This run uses the IHP SG13G2 PDK with a modified .lib file. The gates' delay, capacitance and power values were changed, so the results differ from those of the original IHP SG13G2. The other PDK files (.lef, .gds, wire RC) are unchanged.

$ cat config.mk
export PLATFORM = ihp-sg13g2
export DESIGN_NAME = mem_dump_unit_flat
export DESIGN_NICKNAME = d
export VERILOG_FILES = /design/src/rtl/mem_dump_unit_if.sv /design/src/rtl/mem_dump_unit.sv /design/src/flat_wrapper.sv
export SDC_FILE = /design/constraint.sdc
export NUM_CORES = 1
export LEC_CHECK = 0
export BUFFER_PORTS_ARGS = -buffer_cell sg13g2_buf_2
export CAP_MARGIN = 20
export CORE_ASPECT_RATIO = 0.6
export CORE_MARGIN = 20
export CORE_UTILIZATION = 40
export DETAILED_ROUTE_END_ITERATION = 10
export GPL_TIMING_DRIVEN = 0
export LIB_FILES = /design/modified/sg13g2_stdcell_typ_1p20V_25C.lib
export PLACE_DENSITY = 0.75
export SLEW_MARGIN = 40
export SYNTH_ARGS = -nofsm -noshare
export SYNTH_HDL_FRONTEND = slang
export SYNTH_SLANG_ARGS = --single-unit
export TNS_END_PERCENT = 1
$ cat constraint.sdc
create_clock -name clk -period 0.8 [get_ports clk]
set_clock_uncertainty 0.1 [all_clocks]
set_input_delay 0.08 -clock clk [delete_from_list [all_inputs] [get_ports clk]]
set_output_delay 0.08 -clock clk [all_outputs]
set_load 0.05 [all_outputs]
$ cat src/rtl/mem_dump_unit_if.sv
// Bus bundle for mem_dump_unit: the data-memory read port and the dump
// word stream toward the sink.
//   mem_rd_en  : read strobe into the data memory
//   mem_addr   : read address
//   mem_rdata  : read data, valid one cycle after mem_rd_en
//   dump_valid : a dump word is presented
//   dump_ready : sink accepts the presented word
//   dump_addr  : address of the presented word
//   dump_data  : presented word
// master = dump unit side, slave = memory/sink side.
interface mem_dump_unit_if #(
   parameter int DATA_W = 16,
   parameter int ADDR_W = 8
);
   logic              mem_rd_en;
   logic [ADDR_W-1:0] mem_addr;
   logic [DATA_W-1:0] mem_rdata;
   logic              dump_valid;
   logic              dump_ready;
   logic [ADDR_W-1:0] dump_addr;
   logic [DATA_W-1:0] dump_data;

   modport master (
      output mem_rd_en, mem_addr,
      input  mem_rdata,
      output dump_valid, dump_addr, dump_data,
      input  dump_ready
   );

   modport slave (
      input  mem_rd_en, mem_addr,
      output mem_rdata,
      input  dump_valid, dump_addr, dump_data,
      output dump_ready
   );
endinterface

$ cat src/rtl/mem_dump_unit.sv
// Memory dump unit: on a rising edge of the CPU halt flag, reads word_count
// words from the data memory starting at base_addr and presents each as a
// valid/ready transfer with its address.
//   clk        : clock, rising edge
//   n_rst      : asynchronous active-low reset
//   halt       : CPU halt flag; 0->1 starts a dump, 1->0 aborts/clears done
//   base_addr  : first address, sampled on the start edge
//   word_count : words to dump (clamped to 2^ADDR_W), sampled on start edge
//   dump_done  : dump complete, held until halt drops
//   bus        : memory read port and dump stream (master side)
module mem_dump_unit #(
   parameter int DATA_W = 16,
   parameter int ADDR_W = 8
) (
   input  logic              clk,
   input  logic              n_rst,
   input  logic              halt,
   input  logic [ADDR_W-1:0] base_addr,
   input  logic [ADDR_W:0]   word_count,
   output logic              dump_done,
   mem_dump_unit_if.master   bus
);

   typedef enum logic [2:0] {IDLE, READ, WAIT, SEND, DONE} state_t;

   localparam logic [ADDR_W:0] MAX_CNT = {1'b1, {ADDR_W{1'b0}}};
   localparam logic [ADDR_W:0] ONE     = {{ADDR_W{1'b0}}, 1'b1};

   state_t            state;
   logic              halt_q;
   logic [ADDR_W-1:0] ptr;
   logic [ADDR_W:0]   remaining;
   logic              start;
   logic [ADDR_W:0]   count_clamped;

   // halt_q resets to 0, so a halt already high at reset release starts a dump
   assign start = halt & ~halt_q;

   // More than 2^ADDR_W words would revisit addresses; cap at one full sweep
   assign count_clamped = (word_count > MAX_CNT) ? MAX_CNT : word_count;

   always_ff @(posedge clk or negedge n_rst) begin
      if (!n_rst) begin
         state          <= IDLE;
         halt_q         <= 1'b0;
         ptr            <= '0;
         remaining      <= '0;
         dump_done      <= 1'b0;
         bus.mem_rd_en  <= 1'b0;
         bus.mem_addr   <= '0;
         bus.dump_valid <= 1'b0;
         bus.dump_addr  <= '0;
         bus.dump_data  <= '0;
      end else begin
         halt_q <= halt;
         case (state)
            IDLE: begin
               if (start) begin
                  ptr <= base_addr;
                  if (count_clamped == '0) begin
                     dump_done <= 1'b1;
                     state     <= DONE;
                  end else begin
                     remaining     <= count_clamped;
                     bus.mem_rd_en <= 1'b1;
                     bus.mem_addr  <= base_addr;
                     state         <= READ;
                  end
               end
            end
            READ: begin
               bus.mem_rd_en <= 1'b0;
               state         <= halt ? WAIT : IDLE;
            end
            WAIT: begin
               if (!halt) begin
                  state <= IDLE;
               end else begin
                  bus.dump_data  <= bus.mem_rdata;
                  bus.dump_addr  <= ptr;
                  bus.dump_valid <= 1'b1;
                  state          <= SEND;
               end
            end
            SEND: begin
               if (!halt) begin
                  // abort: the dump is discarded, pointer state is reloaded on restart
                  bus.dump_valid <= 1'b0;
                  state          <= IDLE;
               end else if (bus.dump_ready) begin
                  bus.dump_valid <= 1'b0;
                  ptr            <= ptr + 1'b1;
                  remaining      <= remaining - ONE;
                  if (remaining == ONE) begin
                     dump_done <= 1'b1;
                     state     <= DONE;
                  end else begin
                     bus.mem_rd_en <= 1'b1;
                     bus.mem_addr  <= ptr + 1'b1;
                     state         <= READ;
                  end
               end
            end
            DONE: begin
               if (!halt) begin
                  dump_done <= 1'b0;
                  state     <= IDLE;
               end
            end
            default: state <= IDLE;
         endcase
      end
   end

endmodule

$ cat src/flat_wrapper.sv
// flat-port wrapper written by rule: the top's interface ports become plain ports
module mem_dump_unit_flat 
#(
   parameter int DATA_W = 16,
   parameter int ADDR_W = 8
)
  (clk, n_rst, halt, base_addr, word_count, dump_done, bus_mem_rd_en, bus_mem_addr, bus_mem_rdata, bus_dump_valid, bus_dump_addr, bus_dump_data, bus_dump_ready);
  mem_dump_unit_if #(.DATA_W(DATA_W), .ADDR_W(ADDR_W)) bus_i ();
  input  logic clk;
  input  logic n_rst;
  input  logic halt;
  input  logic [ADDR_W-1:0] base_addr;
  input  logic [ADDR_W:0] word_count;
  output logic dump_done;
  output wire logic [$bits(bus_i.mem_rd_en)-1:0] bus_mem_rd_en;
  output wire logic [$bits(bus_i.mem_addr)-1:0] bus_mem_addr;
  input wire logic [$bits(bus_i.mem_rdata)-1:0] bus_mem_rdata;
  output wire logic [$bits(bus_i.dump_valid)-1:0] bus_dump_valid;
  output wire logic [$bits(bus_i.dump_addr)-1:0] bus_dump_addr;
  output wire logic [$bits(bus_i.dump_data)-1:0] bus_dump_data;
  input wire logic [$bits(bus_i.dump_ready)-1:0] bus_dump_ready;
  assign bus_mem_rd_en = bus_i.mem_rd_en;
  assign bus_mem_addr = bus_i.mem_addr;
  assign bus_i.mem_rdata = bus_mem_rdata;
  assign bus_dump_valid = bus_i.dump_valid;
  assign bus_dump_addr = bus_i.dump_addr;
  assign bus_dump_data = bus_i.dump_data;
  assign bus_i.dump_ready = bus_dump_ready;
  mem_dump_unit #(.DATA_W(DATA_W), .ADDR_W(ADDR_W)) u_core (.clk(clk), .n_rst(n_rst), .halt(halt), .base_addr(base_addr), .word_count(word_count), .dump_done(dump_done), .bus(bus_i));
endmodule
$ cat ihp-sg13g2_excerpts/config.mk
# Excerpt of ihp-sg13g2/config.mk
# A value set with ?= is a default, which the design's own settings replace.
export DONT_USE_CELLS += \
sg13g2_lgcp_1 \
sg13g2_sighold \
sg13g2_slgcp_1 \
sg13g2_dfrbp_2
export MIN_ROUTING_LAYER    ?= Metal2
export MAX_ROUTING_LAYER    ?= Metal5
$ cat ihp-sg13g2_excerpts/tech.lef
# Excerpt of ihp-sg13g2/lef/sg13g2_tech.lef
LAYER Metal2
  TYPE ROUTING ;
  DIRECTION VERTICAL ;
  PITCH 0.48 ;
  WIDTH 0.20 ;
END Metal2
LAYER Metal3
  TYPE ROUTING ;
  DIRECTION HORIZONTAL ;
  PITCH 0.42 ;
  WIDTH 0.20 ;
END Metal3
LAYER Metal4
  TYPE ROUTING ;
  DIRECTION VERTICAL ;
  PITCH 0.48 ;
  WIDTH 0.20 ;
END Metal4
LAYER Metal5
  TYPE ROUTING ;
  DIRECTION HORIZONTAL ;
  PITCH 0.42 ;
  WIDTH 0.20 ;
END Metal5
# Excerpt of ihp-sg13g2/lef/sg13g2_stdcell.lef
SITE CoreSite
  CLASS CORE ;
  SIZE 0.48 BY 3.78 ;
END CoreSite
$ cat ihp-sg13g2_excerpts/setRC.tcl
# Excerpt of ihp-sg13g2/setRC.tcl
# Resistance in kohm and capacitance in pF, per um of wire. Final timing uses extracted values instead.
set_layer_rc -layer Metal2 -resistance 2.53519E-03 -capacitance 1.69121E-04
set_layer_rc -layer Metal3 -resistance 1.54329E-03 -capacitance 1.82832E-04
set_layer_rc -layer Metal4 -resistance 6.31424E-04 -capacitance 1.66454E-04
set_layer_rc -layer Metal5 -resistance 6.84051E-04 -capacitance 8.57431E-05
set_wire_rc -signal -resistance 2.07259E-03 -capacitance 1.73072E-04
set_wire_rc -clock -resistance 2.48603E-03 -capacitance 1.44812E-04
$ cat ihp-sg13g2_excerpts/modified/cells.lib
/* modified .lib (not the original values) */
/* An excerpt, not the whole library; the values are the modified ones that the flow read. Cells:
   for some kinds of gate, the type with the most total area after synthesis of the first run. Some
   cells of the worst setup path after layout of the first run are included. Delay tables are given
   for some arcs of that path, cut to the rows and columns near its slews and loads. Of an arc's
   conditions, only those that set its delay on the path are kept. Further tables are examples, with
   their first few index points only. Everything else is left out. */
/* /design/modified/sg13g2_stdcell_typ_1p20V_25C.lib (modified) */
library (sg13g2_stdcell_typ_1p20V_25C) {
  delay_model : table_lookup;
  capacitive_load_unit (1,pf);
  leakage_power_unit : "1pW";
  time_unit : "1ns";
  voltage_unit : "1V";
  nom_voltage : 1.2;
  power_lut_template (POWER_7x7ds1) {
    variable_1 : input_transition_time;
    variable_2 : total_output_net_capacitance;
  }
  lu_table_template (TIMING_DELAY_7x7ds1) {
    variable_1 : input_net_transition;
    variable_2 : total_output_net_capacitance;
  }
  power_lut_template (passive_POWER_7x1ds1) {
    variable_1 : input_transition_time;
  }
  cell (sg13g2_a22oi_1) {
    area : 10.8486;
    cell_leakage_power : 126.367;
    pin (Y) {
      direction : "output";
      function : "!((A1*A2)+(B1*B2))";
      timing () {
        related_pin : "A1";
        timing_sense : negative_unate;
        timing_type : combinational;
        cell_rise (TIMING_DELAY_7x7ds1) {
          index_1 ("0.0186, 0.0966");
          index_2 ("0.001, 0.0234");
          values ( \
            "0.0567791, 0.194827", \
            "0.0861294, 0.229799" \
          );
        }
      }
    }
    pin (A1) {
      direction : "input";
      capacitance : 0.00288636;
    }
    pin (A2) {
      direction : "input";
      capacitance : 0.00287899;
    }
    pin (B1) {
      direction : "input";
      capacitance : 0.00282522;
    }
    pin (B2) {
      direction : "input";
      capacitance : 0.00280431;
    }
  }
  cell (sg13g2_and2_1) {
    area : 9.072;
    cell_leakage_power : 63.3006;
    pin (X) {
      direction : "output";
      function : "(A*B)";
      timing () {
        related_pin : "A";
        timing_sense : positive_unate;
        timing_type : combinational;
        cell_rise (TIMING_DELAY_7x7ds1) {
          index_1 ("0.0186, 0.0966, 0.174");
          index_2 ("0.001, 0.0234, 0.039");
          values ( \
            "0.0430934, 0.0878033, 0.11621", \
            "0.0640167, 0.109359, 0.137717", \
            "0.0777472, 0.123627, 0.152131" \
          );
        }
      }
    }
    pin (A) {
      direction : "input";
      capacitance : 0.0021866;
    }
    pin (B) {
      direction : "input";
      capacitance : 0.00218106;
    }
  }
  cell (sg13g2_buf_1) {
    area : 7.2576;
    cell_leakage_power : 61.7775;
    pin (X) {
      direction : "output";
      function : "A";
    }
    pin (A) {
      direction : "input";
      capacitance : 0.00217285;
    }
  }
  cell (sg13g2_buf_8) {
    area : 23.5872;
    pin (X) {
      direction : "output";
      function : "A";
      timing () {
        related_pin : "A";
        timing_sense : positive_unate;
        timing_type : combinational;
        cell_rise (TIMING_DELAY_7x7ds1) {
          index_1 ("0.0186, 0.0966, 0.174");
          index_2 ("0.001, 0.1872");
          values ( \
            "0.0469311, 0.108117", \
            "0.0786899, 0.140864", \
            "0.0993518, 0.163175" \
          );
        }
        cell_fall (TIMING_DELAY_7x7ds1) {
          index_1 ("0.0186, 0.0966");
          index_2 ("0.001, 0.1872");
          values ( \
            "0.0529543, 0.108011", \
            "0.0841663, 0.140239" \
          );
        }
      }
    }
    pin (A) {
      direction : "input";
      capacitance : 0.00822315;
    }
  }
  cell (sg13g2_dfrbpq_1) {
    area : 48.9888;
    cell_leakage_power : 290.994;
    pin (Q) {
      direction : "output";
      function : "IQ";
    }
    pin (CLK) {
      direction : "input";
      capacitance : 0.00238192;
      internal_power () {
        rise_power (passive_POWER_7x1ds1) {
          index_1 ("0.0186, 0.0966");
          values ( \
            "0.0156865, 0.0151379" \
          );
        }
      }
    }
    pin (D) {
      direction : "input";
      capacitance : 0.00122087;
    }
    pin (RESET_B) {
      direction : "input";
      capacitance : 0.00437453;
    }
    ff (IQ,IQN) {
      clear : "RESET_B'";
      clocked_on : "CLK";
      next_state : "D";
    }
  }
  cell (sg13g2_dfrbpq_2) {
    area : 50.8032;
    pin (Q) {
      direction : "output";
      function : "IQ";
      timing () {
        related_pin : "CLK";
        timing_sense : non_unate;
        timing_type : rising_edge;
        cell_fall (TIMING_DELAY_7x7ds1) {
          index_1 ("0.0186, 0.0966");
          index_2 ("0.001, 0.0468");
          values ( \
            "0.101746, 0.139793", \
            "0.124668, 0.162671" \
          );
        }
      }
    }
    pin (CLK) {
      direction : "input";
      capacitance : 0.00238999;
    }
    pin (D) {
      direction : "input";
      capacitance : 0.00122402;
    }
    pin (RESET_B) {
      direction : "input";
      capacitance : 0.00441242;
    }
    ff (IQ,IQN) {
      clear : "RESET_B'";
      clocked_on : "CLK";
      next_state : "D";
    }
  }
  cell (sg13g2_inv_1) {
    area : 5.4432;
    cell_leakage_power : 49.1425;
    pin (Y) {
      direction : "output";
      function : "!(A)";
      timing () {
        related_pin : "A";
        timing_sense : negative_unate;
        timing_type : combinational;
        cell_rise (TIMING_DELAY_7x7ds1) {
          index_1 ("0.0186, 0.0966");
          index_2 ("0.001, 0.0234, 0.039");
          values ( \
            "0.013984, 0.0577299, 0.0871332", \
            "0.0270867, 0.0866177, 0.117193" \
          );
        }
      }
    }
    pin (A) {
      direction : "input";
      capacitance : 0.00298215;
    }
  }
  cell (sg13g2_mux2_1) {
    area : 18.144;
    cell_leakage_power : 165.047;
    pin (X) {
      direction : "output";
      function : "(!S*A0)+(S*A1)";
      timing () {
        related_pin : "S";
        timing_sense : negative_unate;
        timing_type : combinational;
        when : "(A0 * !A1)";
        cell_fall (TIMING_DELAY_7x7ds1) {
          index_1 ("0.0186, 0.0966");
          index_2 ("0.001, 0.0234");
          values ( \
            "0.0859363, 0.126904", \
            "0.106635, 0.147558" \
          );
        }
      }
      internal_power () {
        related_pin : "S";
        rise_power (POWER_7x7ds1) {
          index_1 ("0.0186, 0.0966, 0.174");
          index_2 ("0.001, 0.0234, 0.039");
          values ( \
            "0.0103475, 0.0107814, 0.0108128", \
            "0.0102434, 0.0106553, 0.0107218", \
            "0.0102078, 0.010539, 0.0106092" \
          );
        }
      }
    }
    pin (A0) {
      direction : "input";
      capacitance : 0.00286397;
    }
    pin (A1) {
      direction : "input";
      capacitance : 0.00297115;
    }
    pin (S) {
      direction : "input";
      capacitance : 0.00520182;
    }
  }
  cell (sg13g2_nand2_1) {
    area : 7.2576;
    cell_leakage_power : 67.4338;
    pin (Y) {
      direction : "output";
      function : "!(A*B)";
    }
    pin (A) {
      direction : "input";
      capacitance : 0.0023376;
    }
    pin (B) {
      direction : "input";
      capacitance : 0.00241228;
    }
  }
  cell (sg13g2_nand2_2) {
    area : 10.8864;
    pin (Y) {
      direction : "output";
      function : "!(A*B)";
      timing () {
        related_pin : "A";
        timing_sense : negative_unate;
        timing_type : combinational;
        cell_rise (TIMING_DELAY_7x7ds1) {
          index_1 ("0.0186, 0.0966");
          index_2 ("0.001, 0.0468");
          values ( \
            "0.0167647, 0.0710883", \
            "0.031957, 0.106069" \
          );
        }
      }
    }
    pin (A) {
      direction : "input";
      capacitance : 0.00452921;
    }
    pin (B) {
      direction : "input";
      capacitance : 0.00462764;
    }
  }
  cell (sg13g2_nor2_1) {
    area : 7.2576;
    cell_leakage_power : 47.2664;
    pin (Y) {
      direction : "output";
      function : "!(A+B)";
    }
    pin (A) {
      direction : "input";
      capacitance : 0.00325353;
    }
    pin (B) {
      direction : "input";
      capacitance : 0.00312339;
    }
  }
  cell (sg13g2_nor4_2) {
    area : 21.7728;
    pin (Y) {
      direction : "output";
      function : "!(A+B+C+D)";
      timing () {
        related_pin : "C";
        timing_sense : negative_unate;
        timing_type : combinational;
        cell_rise (TIMING_DELAY_7x7ds1) {
          index_1 ("0.0186, 0.0966, 0.174");
          index_2 ("0.001, 0.0468");
          values ( \
            "0.0777662, 0.31153", \
            "0.0978902, 0.333735", \
            "0.111418, 0.354379" \
          );
        }
      }
    }
    pin (A) {
      direction : "input";
      capacitance : 0.006162;
    }
    pin (B) {
      direction : "input";
      capacitance : 0.00611736;
    }
    pin (C) {
      direction : "input";
      capacitance : 0.0060691;
    }
    pin (D) {
      direction : "input";
      capacitance : 0.00592135;
    }
  }
  cell (sg13g2_o21ai_1) {
    area : 9.072;
    cell_leakage_power : 73.4512;
    pin (Y) {
      direction : "output";
      function : "!((A1+A2)*B1)";
      timing () {
        related_pin : "A1";
        timing_sense : negative_unate;
        timing_type : combinational;
        cell_rise (TIMING_DELAY_7x7ds1) {
          index_1 ("0.0186, 0.0966");
          index_2 ("0.001, 0.0234");
          values ( \
            "0.0394365, 0.13194", \
            "0.0562555, 0.151059" \
          );
        }
      }
      internal_power () {
        related_pin : "B1";
        rise_power (POWER_7x7ds1) {
          index_1 ("0.0186, 0.0966");
          index_2 ("0.001, 0.0234, 0.039");
          values ( \
            "0.00257195, 0.00335189, 0.00334031", \
            "0.00233903, 0.00299344, 0.00305262" \
          );
        }
      }
    }
    pin (A1) {
      direction : "input";
      capacitance : 0.00262981;
    }
    pin (A2) {
      direction : "input";
      capacitance : 0.00260567;
    }
    pin (B1) {
      direction : "input";
      capacitance : 0.00250351;
    }
  }
  cell (sg13g2_or4_1) {
    area : 14.5152;
    cell_leakage_power : 111.698;
    pin (X) {
      direction : "output";
      function : "(A+B+C+D)";
      timing () {
        related_pin : "B";
        timing_sense : positive_unate;
        timing_type : combinational;
        cell_fall (TIMING_DELAY_7x7ds1) {
          index_1 ("0.0186, 0.0966");
          index_2 ("0.001, 0.0234");
          values ( \
            "0.157753, 0.233384", \
            "0.18083, 0.256599" \
          );
        }
      }
    }
    pin (A) {
      direction : "input";
      capacitance : 0.00207028;
    }
    pin (B) {
      direction : "input";
      capacitance : 0.00199772;
    }
    pin (C) {
      direction : "input";
      capacitance : 0.00197151;
    }
    pin (D) {
      direction : "input";
      capacitance : 0.00190583;
    }
  }
  cell (sg13g2_xor2_1) {
    area : 14.5152;
    cell_leakage_power : 171.88;
    pin (X) {
      direction : "output";
      function : "(A^B)";
      timing () {
        related_pin : "A";
        timing_sense : non_unate;
        timing_type : combinational;
        cell_rise (TIMING_DELAY_7x7ds1) {
          index_1 ("0.0186, 0.0966, 0.174");
          index_2 ("0.001, 0.0234");
          values ( \
            "0.0528536, 0.1716", \
            "0.0786056, 0.20139", \
            "0.094365, 0.226467" \
          );
        }
      }
    }
    pin (A) {
      direction : "input";
      capacitance : 0.00528565;
    }
    pin (B) {
      direction : "input";
      capacitance : 0.00472476;
    }
  }
}
The following results are with the modified .lib, not the original.
Use of the excerpt's cells after synthesis of the first run
Instances and area
  dfrbpq_1: number 56, area of all instances 2743.4 µm²
  mux2_1: number 38, area of all instances 689.5 µm²
  o21ai_1: number 27, area of all instances 244.9 µm²
  a22oi_1: number 14, area of all instances 151.9 µm²
  nand2_1: number 13, area of all instances 94.3 µm²
  nor2_1: number 11, area of all instances 79.8 µm²
  buf_1: number 9, area of all instances 65.3 µm²
  inv_1: number 11, area of all instances 59.9 µm²
  xor2_1: number 4, area of all instances 58.1 µm²
  and2_1: number 5, area of all instances 45.4 µm²
  nor4_2: number 2, area of all instances 43.5 µm²
  buf_8: number 1, area of all instances 23.6 µm²
  or4_1: number 1, area of all instances 14.5 µm²
  nand2_2: number 1, area of all instances 10.9 µm²
  types not in the excerpt (17): number 61, area of all instances 615.1 µm²
  all cells: number 254, area of all instances 4940.1 µm²

Cell delays on the worst setup path of the routed design of the first run
With extracted wires. A load is pins plus wire; the timer also models wire resistance, so a delay can differ from the table's value at that load.
Start of the path
  path kind: register to register
  launch clock arrival: 0.1397 ns
Arc by arc
  dfrbpq_2: pins CLK->Q, edges rise->fall, wire delay to the input 0.0000 ns, slew at the input 0.0250 ns, load capacitance 0.0191 pF, cell delay 0.1186 ns
  or4_1: pins B->X, edges fall->fall, wire delay to the input 0.0001 ns, slew at the input 0.0256 ns, load capacitance 0.0088 pF, cell delay 0.1862 ns
  buf_8: pins A->X, edges fall->fall, wire delay to the input 0.0000 ns, slew at the input 0.0511 ns, load capacitance 0.0235 pF, cell delay 0.0725 ns
  nor4_2: pins C->Y, edges fall->rise, wire delay to the input 0.0005 ns, slew at the input 0.0210 ns, load capacitance 0.0115 pF, cell delay 0.1322 ns
  nor2b_2: pins A->Y, edges rise->fall, wire delay to the input 0.0002 ns, slew at the input 0.1306 ns, load capacitance 0.0134 pF, cell delay 0.0587 ns
  nand2_2: pins A->Y, edges fall->rise, wire delay to the input 0.0003 ns, slew at the input 0.0400 ns, load capacitance 0.0132 pF, cell delay 0.0367 ns
  buf_8: pins A->X, edges rise->rise, wire delay to the input 0.0003 ns, slew at the input 0.0350 ns, load capacitance 0.0673 pF, cell delay 0.0748 ns
  mux2_1: pins S->X, edges rise->fall, wire delay to the input 0.0011 ns, slew at the input 0.0384 ns, load capacitance 0.0036 pF, cell delay 0.0960 ns
End of the path
  arrival time: 0.9180 ns
  required time: 0.7695 ns
  path slack: -0.1485 ns

The following results are with the modified .lib, not the original.
==> impl_metrics.py, run 1 <==
metrics = {
    "detailed_routing": {
        "wl_metal2_um": 5310,
        "firstDrtPassIters": 4,
        "dr.max_layer_used": "Metal4",
        "vias_per_cell": 6.23,
        "routed_wl_um": 11200,
        "dr_total_vias": 2354,
        "ant_nets": 0,
        "wl_per_cell_um": 29.7,
        "drcViolationCount": 0,
        "wl_metal4_um": 220,
        "drt_iter0_drc": 93,
        "wl_metal3_um": 5710,
    },
    "sta": {
        "final-setup-viol-count": 35,
        "period_share_pct": 119,
        "holdWs_ps": 23.3,
        "timing.fmax_mhz": 1050,
        "layout_setup_ws_ps": -148,
        "fin_setup_tns_ps": -3430,
        "tightestPinTransition_ps": 289,
        "timing.final.crit_period_ps": 948,
        "rsz0062_at_grt": "yes",
        "finalHoldViolations": 0,
        "drv_slew": 0,
        "drv_fanout": 0,
        "relSlewSlack_pct": 88.5,
    },
    "layout": {
        "final_area_um2": 6750,
        "antenna_cells": 0,
        "final_cells": 378,
        "finish.utilization_pct": 56.7,
        "final_common_cell": "buf_2",
        "fillers": 631,
        "drive_gt1_share_pct": 33.9,
        "syn_to_final_growth_pct": 36.5,
        "layout_common_cells": "buf_2, dfrbpq_1, mux2_1",
        "final_nets": 417,
    },
    "die": {
        "die_h_um": 126,
        "io-pin-count": 72,
        "core-area_um2": 11900,
        "taps": 0,
        "die_area_um2": 23100,
        "initial_utilization_pct": 41.5,
        "die_w_um": 183,
        "rows": 22,
    },
    "grt": {
        "overflow": 0,
        "antenna_found_initial": 0,
        "grt_max_degree": 9,
        "grt_pass1_vias": 2526,
        "grt_pass1_wl_um": 17300,
        "grt_usage_pct": 6.59,
    },
    "worst_setup_path": {
        "cp-startpoint": "u_core.remaining[2]$_DFFE_PN0P_",
        "worst_path_largest_cell_delay_ps": 190,
        "crit_fanout": 8,
        "timing_worst_setup_path_type": "register to register",
        "crit_end": "u_core.bus.mem_addr[1]$_DFFE_PN0P_",
        "start_kind": "register",
        "crit_arrival_ps": 920,
        "reg2reg_from": "u_core.remaining[2]$_DFFE_PN0P_",
        "cp.depth": 7,
        "cp_top_family": "simple AND/OR/NAND/NOR gates",
        "critical_path.slowest_cell": "or4_1",
        "reg2regPathDepth": 7,
        "critPathBufInv": 2,
        "crit_top_cell": "buf_8",
        "setup.worst_path.end_class": "register",
        "reg2reg_slack_ps": -150,
        "path_cells": "or4_1, buf_8, nor4_2, nor2b_2, nand2_2, buf_8, mux2_1",
        "r2r_end": "u_core.bus.mem_addr[1]$_DFFE_PN0P_",
        "crit_required_ps": 770,
    },
    "place": {
        "dp.cells": 346,
        "dpl_cell_area_um2": 5740,
        "place_hpwl_um": 8330,
        "portBuffers": 71,
        "gp_congestion": 0.542,
    },
    "synth": {
        "yosysSeqAreaShare_pct": 55.5,
        "ys.flop_type": "dfrbpq_1",
        "yosysWarningCount": 1,
        "synth.ff_latch_count": 56,
        "syn_avg_cell_area_um2": 19.5,
        "synth_cell_types": 31,
        "synth_fp_nets": 291,
        "syn_area_um2": 4940,
        "synthCells": 254,
    },
    "pwr": {
        "power_density_nw_per_um2": 2230,
        "ir_worst_vdd_mv": 24.9,
        "p_leak_nw": 224,
    },
    "status": {
        "violations": "negative setup slack",
        "outcome": "complete, but fails checks",
    },
    "clocking": {
        "cts_sinks": 56,
        "numCtsBuffers": 9,
        "insertion_delay_ps": 140,
        "htree_levels": 3,
        "ctsLongestPathBuffers": 2,
        "clockRootBuffer": "buf_8",
        "tritoncts": "built",
        "clk_pin_slew_ps": 30,
    },
    "min_path": {
        "min_path_type": "primary input to register",
        "hold_depth": 3,
        "hp-start": "halt",
    },
    "run": {
        "maxCapViolCount": 0,
    },
}
==> timing repair <==
item / 4_1_cts / 5_1_grt
gates resized for setup: 64 / 8
setup buffers: 6 / 2
gates cloned: 0 / 0
pin swaps: 13 / 12
setup endpoints to repair: 50 / 45
hold endpoints to repair: 17 / 0
hold buffers: 17 / 0
==> flip-flops by register name (all words and copies together), names as in the netlist, 3 cells and up <==
| name | cells |
|---|---|
| u_core.bus.dump_data | 16 |
| u_core.remaining | 9 |
| u_core.bus.dump_addr | 8 |
| u_core.bus.mem_addr | 8 |
| u_core.ptr | 8 |
| u_core.state | 3 |
==> cell usage after synthesis (all sizes together), types with 2 or more instances <==
library cell / instances / area share (%)
a21oi: 15 / 2.8
xnor2: 2 / 0.59
nand2: 14 / 2.1
nor2: 11 / 1.6
and2: 5 / 0.92
nand3: 6 / 1.1
dfrbpq: 56 / 56
mux2: 38 / 14
nor3: 8 / 1.6
nor2b: 5 / 0.92
a21o: 3 / 0.77
inv: 11 / 1.2
xor2: 4 / 1.2
nand3b: 2 / 0.51
o21ai: 27 / 5.0
nand2b: 8 / 1.5
a22oi: 14 / 3.1
nand4: 2 / 0.44
nor4: 4 / 1.3
buf: 14 / 2.6
==> cells by family (layout without fill, tap and decap cells) <==
kind of cell    Yosys count  count (layout)  synth area share (%)
mux                      38              38                  14.0
compound gates           59              59                  11.6
simple gates             70              70                  13.3
buf+inv                  25             149                  3.86
xor+xnor                  6               6                  1.76
flops                    56              56                  55.5
==> cell type report <==
cell class	instances	area, um2	share of cell area (%)
Clock buffer	9	212	3.15
Timing Repair Buffer	116	1400	20.7
Sequential cell	56	2750	40.8
Multi-Input combinational cell	173	2080	30.8
Inverter	11	59.9	0.888
Buffer	13	243	3.60
==> report_power, final <==
| group | internal (W) | switching, W |
|---|---|---|
| Clock | 0.000796 | 0.000595 |
| Combinational | 0.00238 | 0.00281 |
| Sequential | 0.00790 | 0.000551 |
| Total | 0.0111 | 0.00396 |
==> per-layer routing <==
| metal | GRT usage [%] | vias up |
|---|---|---|
| Metal4 | 0.198 | 0 |
| Metal3 | 12.0 | 45 |
| Metal5 | 0 | - |
| Metal1 | - | 1195 |
| Metal2 | 14.4 | 1114 |
==> worst min-delay path: cells and delay by family <==
family | cells | cell delay [ps]
buffers and inverters | 2 | 130
and+or+nand+nor | 1 | 40
==> through the flow <==
step | total power [W] | setup slack [ps]
after global placement | 0.0127 | -195
final | 0.0150 | -148
after floorplan | 0.0116 | -35.7
after global routing | 0.0155 | -209
after detailed placement | 0.0129 | -411
after CTS | 0.0150 | -164
==> worst min path at each step <==
| stage | slack (ps) | endpoint |
|---|---|---|
| 6_report | 20 | u_core.state[1]$_DFFE_PN0P_ |
| 4_1_cts | 0.5 | u_core.state[1]$_DFFE_PN0P_ |
| 3_5_place_dp | 60 | u_core.remaining[4]$_DFFE_PN0P_ |
| 5_1_grt | 20 | u_core.remaining[5]$_DFFE_PN0P_ |
| 2_1_floorplan | -0.3 | u_core.halt_q$_DFF_PN0_ |
| 3_3_place_gp | 60 | u_core.remaining[4]$_DFFE_PN0P_ |
No activity file was read; power rests on OpenSTA's default activity.
==> inputs of run 2 (changes only) <==
- CAP_MARGIN: 20 -> unset
- CORE_ASPECT_RATIO: 0.6 -> unset
The following results are with the modified .lib, not the original.
==> run 2 against run 1 <==
The flow still finishes with violations (negative setup slack). Global-route usage is 0.085 points lower. Sequential power hardly changed. Critical path depth is 2 higher. Utilization is 1.7 points higher. Critical endpoint is now u_core.ptr[0]$_DFFE_PN0P_. Largest power group unchanged.
==> impl_metrics.py, run 2 (synthesized netlist as in run 1, its figures left out) <==
metrics = {
    "die": {
        "core-area_um2": 11700,
        "taps": 0,
        "rows": 28,
        "initial_utilization_pct": 42.1,
        "die_h_um": 151,
        "die_area_um2": 22800,
        "io-pin-count": 72,
        "die_w_um": 151,
    },
    "sta": {
        "drv_slew": 0,
        "layout_setup_ws_ps": -135,
        "drv_fanout": 0,
        "final-setup-viol-count": 36,
        "relSlewSlack_pct": 90.2,
        "rsz0062_at_grt": "yes",
        "timing.fmax_mhz": 1070,
        "timing.final.crit_period_ps": 935,
        "tightestPinTransition_ps": 246,
        "period_share_pct": 117,
        "finalHoldViolations": 0,
    },
    "pwr": {
        "power_density_nw_per_um2": 2120,
        "p_leak_nw": 219,
        "ir_worst_vdd_mv": 16.3,
        "power.total_w": 0.0145,
    },
    "layout": {
        "seq_area_um2": 2750,
        "final_nets": 431,
        "antenna_cells": 0,
        "final_common_cell": "buf_2",
        "top_regs": "u_core.bus.dump_data: 16 flops, u_core.remaining: 9 flops",
        "layout_common_cells": "buf_2, dfrbpq_1, mux2_1",
        "multi_input_area_um2": 2080,
        "drive_gt1_share_pct": 33.2,
        "top_register": "u_core.bus.dump_data",
        "final_cells": 392,
        "fillers": 576,
        "largest_register_ffs": 16,
        "syn_to_final_growth_pct": 38.7,
    },
    "grt": {
        "grt_pass1_wl_um": 16400,
        "overflow": 0,
        "antenna_found_initial": 0,
        "grt_pass1_vias": 2469,
        "grt_max_degree": 9,
        "grt_usage_pct": 6.51,
    },
    "worst_setup_path": {
        "crit_required_ps": 820,
        "reg2regPathDepth": 8,
        "crit_arrival_ps": 950,
        "r2r_end": "u_core.bus.mem_addr[2]$_DFFE_PN0P_",
        "start_kind": "primary input",
        "reg2reg_from": "u_core.state[1]$_DFFE_PN0P_",
        "setup.worst_path.end_class": "register",
        "timing_worst_setup_path_type": "primary input to register",
        "reg2reg_slack_ps": -120,
        "crit_fanout": 8,
    },
    "place": {
        "place_hpwl_um": 7930,
        "gp_congestion": 0.524,
        "portBuffers": 71,
        "dp.cells": 345,
    },
    "status": {
        "violations": "negative setup slack",
        "outcome": "complete, but fails checks",
    },
    "detailed_routing": {
        "drcViolationCount": 0,
        "routed_wl_um": 10900,
        "wl_per_cell_um": 27.7,
        "drt_iter0_drc": 94,
        "ant_nets": 0,
        "firstDrtPassIters": 4,
        "dr_total_vias": 2358,
        "vias_per_cell": 6.02,
    },
    "clocking": {
        "insertion_delay_ps": 190,
        "clk_pin_slew_ps": 40,
        "htree_levels": 3,
        "cts_sinks": 56,
        "tritoncts": "built",
        "numCtsBuffers": 9,
        "ctsLongestPathBuffers": 2,
        "clockRootBuffer": "buf_4",
    },
    "min_path": {
        "hold_depth": 3,
        "whs_endpoint": "u_core.remaining[7]$_DFFE_PN0P_",
        "hp-start": "word_count[7]",
        "min_path_type": "primary input to register",
    },
    "run": {
        "maxCapViolCount": 0,
    },
}
run 2: changes by cell type in the layout (fill, tap and decap cells not counted), moves of 2 or more:
cell	before	now
dlygate4sd3_1	17	29
buf_4	3	10
buf_8	19	14
buf_2	75	79
buf_1	18	16
buf_16	6	4
run 2: final cells by class:
cell class	count	area share, %
clock buffers	9	1.91
repair buffers	131	23.3
multi-input cells	173	30.3
plain buffers	12	3.47
flip-flops and latches	56	40.2
inverters	11	0.874
run 2: worst max path at each step:
stage                                                from                                 end  slack, ps  cells past startpoint
after global routing          u_core.state[1]$_DFFE_PN0P_  u_core.bus.mem_addr[0]$_DFFE_PN0P_       -180                      8
after global placement        u_core.state[2]$_DFFE_PN0P_     u_core.remaining[0]$_DFFE_PN0P_       -190                      5
final                                      bus_dump_ready           u_core.ptr[0]$_DFFE_PN0P_       -130                      9
after detailed placement      u_core.state[1]$_DFFE_PN0P_  u_core.bus.mem_addr[2]$_DFFE_PN0P_       -410                      8
after CTS                 u_core.remaining[1]$_DFFE_PN0P_  u_core.bus.mem_addr[2]$_DFFE_PN0P_       -140                      7
after floorplan           u_core.remaining[3]$_DFFE_PN0P_  u_core.bus.mem_addr[0]$_DFFE_PN0P_        -40                      7
run 2: what timing repair did:
| item | CTS | global route |
|---|---|---|
| setup buffers | 8 | 3 |
| hold endpoints to repair | 37 | 0 |
| endpoints found under the setup margin | 50 | 44 |
| cloned | 0 | 0 |
| hold buffers | 29 | 0 |
| pin swaps | 17 | 7 |
| resized for setup | 61 | 11 |
run 2: metal layers:
metal   part of all wire (%)  vias to the layer above  track usage (%)  wire length, um
Metal2                    55                     1096             16.5             5940
Metal1                     -                     1229                -                -
Metal5                     0                        -                0                0
Metal4                  0.97                        0                0              105
Metal3                    44                       33             10.2             4820
run 2: power by group:
| part | switching, W | total [W] | internal, W |
|---|---|---|---|
| Sequential | 0.000549 | 0.00843 | 0.00788 |
| Combinational | 0.00276 | 0.00515 | 0.00239 |
| Clock | 0.000529 | 0.000927 | 0.000399 |
| Total | 0.00384 | 0.0145 | 0.0107 |
run 2: worst max-delay path, cell delays in order:
cell           delay [ps]
buf_2                  50
dlygate4sd3_1         320
and3_1                 60
o21ai_1               120
inv_1                  50
buf_1                  90
buf_8                  90
o21ai_1                20
a22oi_1                70
run 2: through the flow:
stage          worst slack [ps]  hold slack (ps)  utilization (%)  instance area (um2)  setup TNS (ps)
6_report                   -135             16.1             58.4                 6850           -3080
4_1_cts                    -145             4.77             57.6                 6760           -3070
5_1_grt                    -179             3.64             58.4                 6850           -4650
3_5_place_dp               -406             64.5             48.8                 5730          -14760
3_3_place_gp               -191             59.5             47.6                 5580           -7500
2_1_floorplan             -35.7           -0.340                -                 4940            -310
==> inputs of run 3 (changes only) <==
- GPL_TIMING_DRIVEN: 0 -> unset
- REMOVE_ABC_BUFFERS: unset -> 1
The following results are with the modified .lib, not the original.
==> run 3 against run 2 <==
The run still ends with negative setup slack unresolved. Clock power decreased by 0.4%. Clock-buffer cell count unchanged. Register-to-register slack barely moved. Critical endpoint is now u_core.bus.mem_addr[5]$_DFFE_PN0P_. Largest cell class unchanged.
==> impl_metrics.py, run 3 (synthesized netlist as in run 1, its figures left out) <==
metrics = {
    "layout": {
        "largest_register_ffs": 16,
        "final_nets": 463,
        "top_regs": "u_core.bus.dump_data: 16 flops, u_core.remaining: 9 flops",
        "drive_gt1_share_pct": 30.2,
        "top_register": "u_core.bus.dump_data",
        "final_area_um2": 6820,
        "finish.utilization_pct": 58.1,
        "syn_to_final_growth_pct": 38.1,
        "final_common_cell": "buf_2",
        "fillers": 614,
        "antenna_cells": 0,
        "layout_common_cells": "buf_2, dfrbpq_1, buf_1",
    },
    "place": {
        "portBuffers": 71,
        "dpl_cell_area_um2": 6110,
        "dp_slack_ps": -137,
        "place_hpwl_um": 8550,
        "gp_congestion": 0.520,
    },
    "sta": {
        "rsz0062_at_grt": "yes",
        "relSlewSlack_pct": 93.5,
        "layout_setup_ws_ps": -127,
        "final-setup-viol-count": 38,
        "finalHoldViolations": 0,
        "tightestPinTransition_ps": 162,
        "drv_slew": 0,
        "drv_fanout": 0,
        "period_share_pct": 116,
        "fin_setup_tns_ps": -1880,
        "timing.final.crit_period_ps": 927,
        "timing.fmax_mhz": 1080,
    },
    "clocking": {
        "htree_levels": 3,
        "clk_pin_slew_ps": 40,
        "cts_sinks": 56,
        "numCtsBuffers": 9,
        "insertion_delay_ps": 190,
        "tritoncts": "built",
        "clockRootBuffer": "buf_4",
        "ctsLongestPathBuffers": 2,
    },
    "grt": {
        "grt_usage_pct": 6.80,
        "grt_pass1_wl_um": 17200,
        "antenna_found_initial": 0,
        "grt_max_degree": 9,
        "gr-usage-metal3_pct": 9.88,
        "metal2_usage_pct": 18.3,
        "busiest_layer": "Metal2",
        "grt_pass1_vias": 2620,
        "use_metal4_pct": 0.0205,
        "overflow": 0,
    },
    "worst_setup_path": {
        "crit_arrival_ps": 950,
        "reg2reg_slack_ps": -130,
        "timing_worst_setup_path_type": "register to register",
        "crit_required_ps": 820,
        "setup.worst_path.end_class": "register",
        "critical_path.slowest_cell": "or4_1",
        "worst_path_largest_cell_delay_ps": 210,
        "critPathBufInv": 1,
        "start_kind": "register",
        "path_cells": "or4_1, buf_1, nor4_2, nor2b_1, nand2_2, mux2_1",
        "crit_fanout": 8,
        "cp_top_family": "simple AND/OR/NAND/NOR gates",
    },
    "pwr": {
        "p_leak_nw": 213,
        "power_density_nw_per_um2": 2110,
        "ir_worst_vdd_mv": 25.8,
        "power.total_w": 0.0144,
    },
    "min_path": {
        "min_path_type": "primary input to register",
    },
    "die": {
        "taps": 0,
        "rows": 28,
        "die_w_um": 151,
        "initial_utilization_pct": 42.1,
        "die_h_um": 151,
        "io-pin-count": 72,
        "die_area_um2": 22800,
        "core-area_um2": 11700,
    },
    "detailed_routing": {
        "firstDrtPassIters": 4,
        "vias_per_cell": 5.83,
        "drcViolationCount": 0,
        "wl_per_cell_um": 27.1,
        "dr_total_vias": 2470,
        "wl_metal2_um": 6290,
        "wl_metal3_um": 4920,
        "drt_iter0_drc": 120,
        "ant_nets": 0,
        "routed_wl_um": 11500,
        "wl_metal4_um": 266,
    },
    "run": {
        "maxCapViolCount": 0,
    },
    "status": {
        "violations": "negative setup slack",
        "outcome": "complete, but fails checks",
    },
}
run 3: cell type report:
| type | instances | area, um2 | area share (%) |
|---|---|---|---|
| multi-input combinational | 173 | 2060 | 30.2 |
| sequential | 56 | 2750 | 40.3 |
| clock buffer | 9 | 131 | 1.91 |
| timing repair buffer | 175 | 1820 | 26.7 |
| inverter | 11 | 61.7 | 0.904 |
run 3: layer usage:
| layer | vias to the layer above | share of wire, % |
|---|---|---|
| Metal1 | 1290 | - |
| Metal2 | 1136 | 55 |
| Metal5 | - | 0 |
| Metal4 | 0 | 2.3 |
| Metal3 | 44 | 43 |
run 3: final timing paths:
check | start | to | cells after the start
min | halt | u_core.state[2]$_DFFE_PN0P_ | 4
max reg2reg | u_core.remaining[3]$_DFFE_PN0P_ | u_core.bus.mem_addr[5]$_DFFE_PN0P_ | 6
max | u_core.remaining[3]$_DFFE_PN0P_ | u_core.bus.mem_addr[5]$_DFFE_PN0P_ | 6
max in group asynchronous | n_rst | u_core.state[2]$_DFFE_PN0P_ | 4
min in group asynchronous | n_rst | u_core.bus.dump_addr[1]$_DFFE_PN0P_ | 2
min reg2reg | u_core.bus.dump_addr[4]$_DFFE_PN0P_ | u_core.bus.dump_addr[4]$_DFFE_PN0P_ | 2
run 3: through the flow:
step | hold WS (ps) | instances
2_1_floorplan | -0.340 | 240
3_3_place_gp | 62.5 | 386
3_5_place_dp | 65.8 | 386
4_1_cts | 4.40 | 420
5_1_grt | 27.7 | 424
6_report | 25.4 | 424
run 3: timing repair:
item	4_1_cts	5_1_grt
endpoints found under the hold margin	32	3
hold buffers	24	2
pin swaps	20	6
endpoints found under the setup margin	53	54
setup buffers	1	2
gates resized for setup	25	4
run 3: power breakdown:
group          switching, W  internal [W]
clock              0.000525      0.000399
sequential         0.000486       0.00787
combinational       0.00291       0.00223
run 3: worst min-delay path, cell delays in order:
cell and delay (ps):
buf_2 60, buf_1 80, inv_1 50, o21ai_1 40
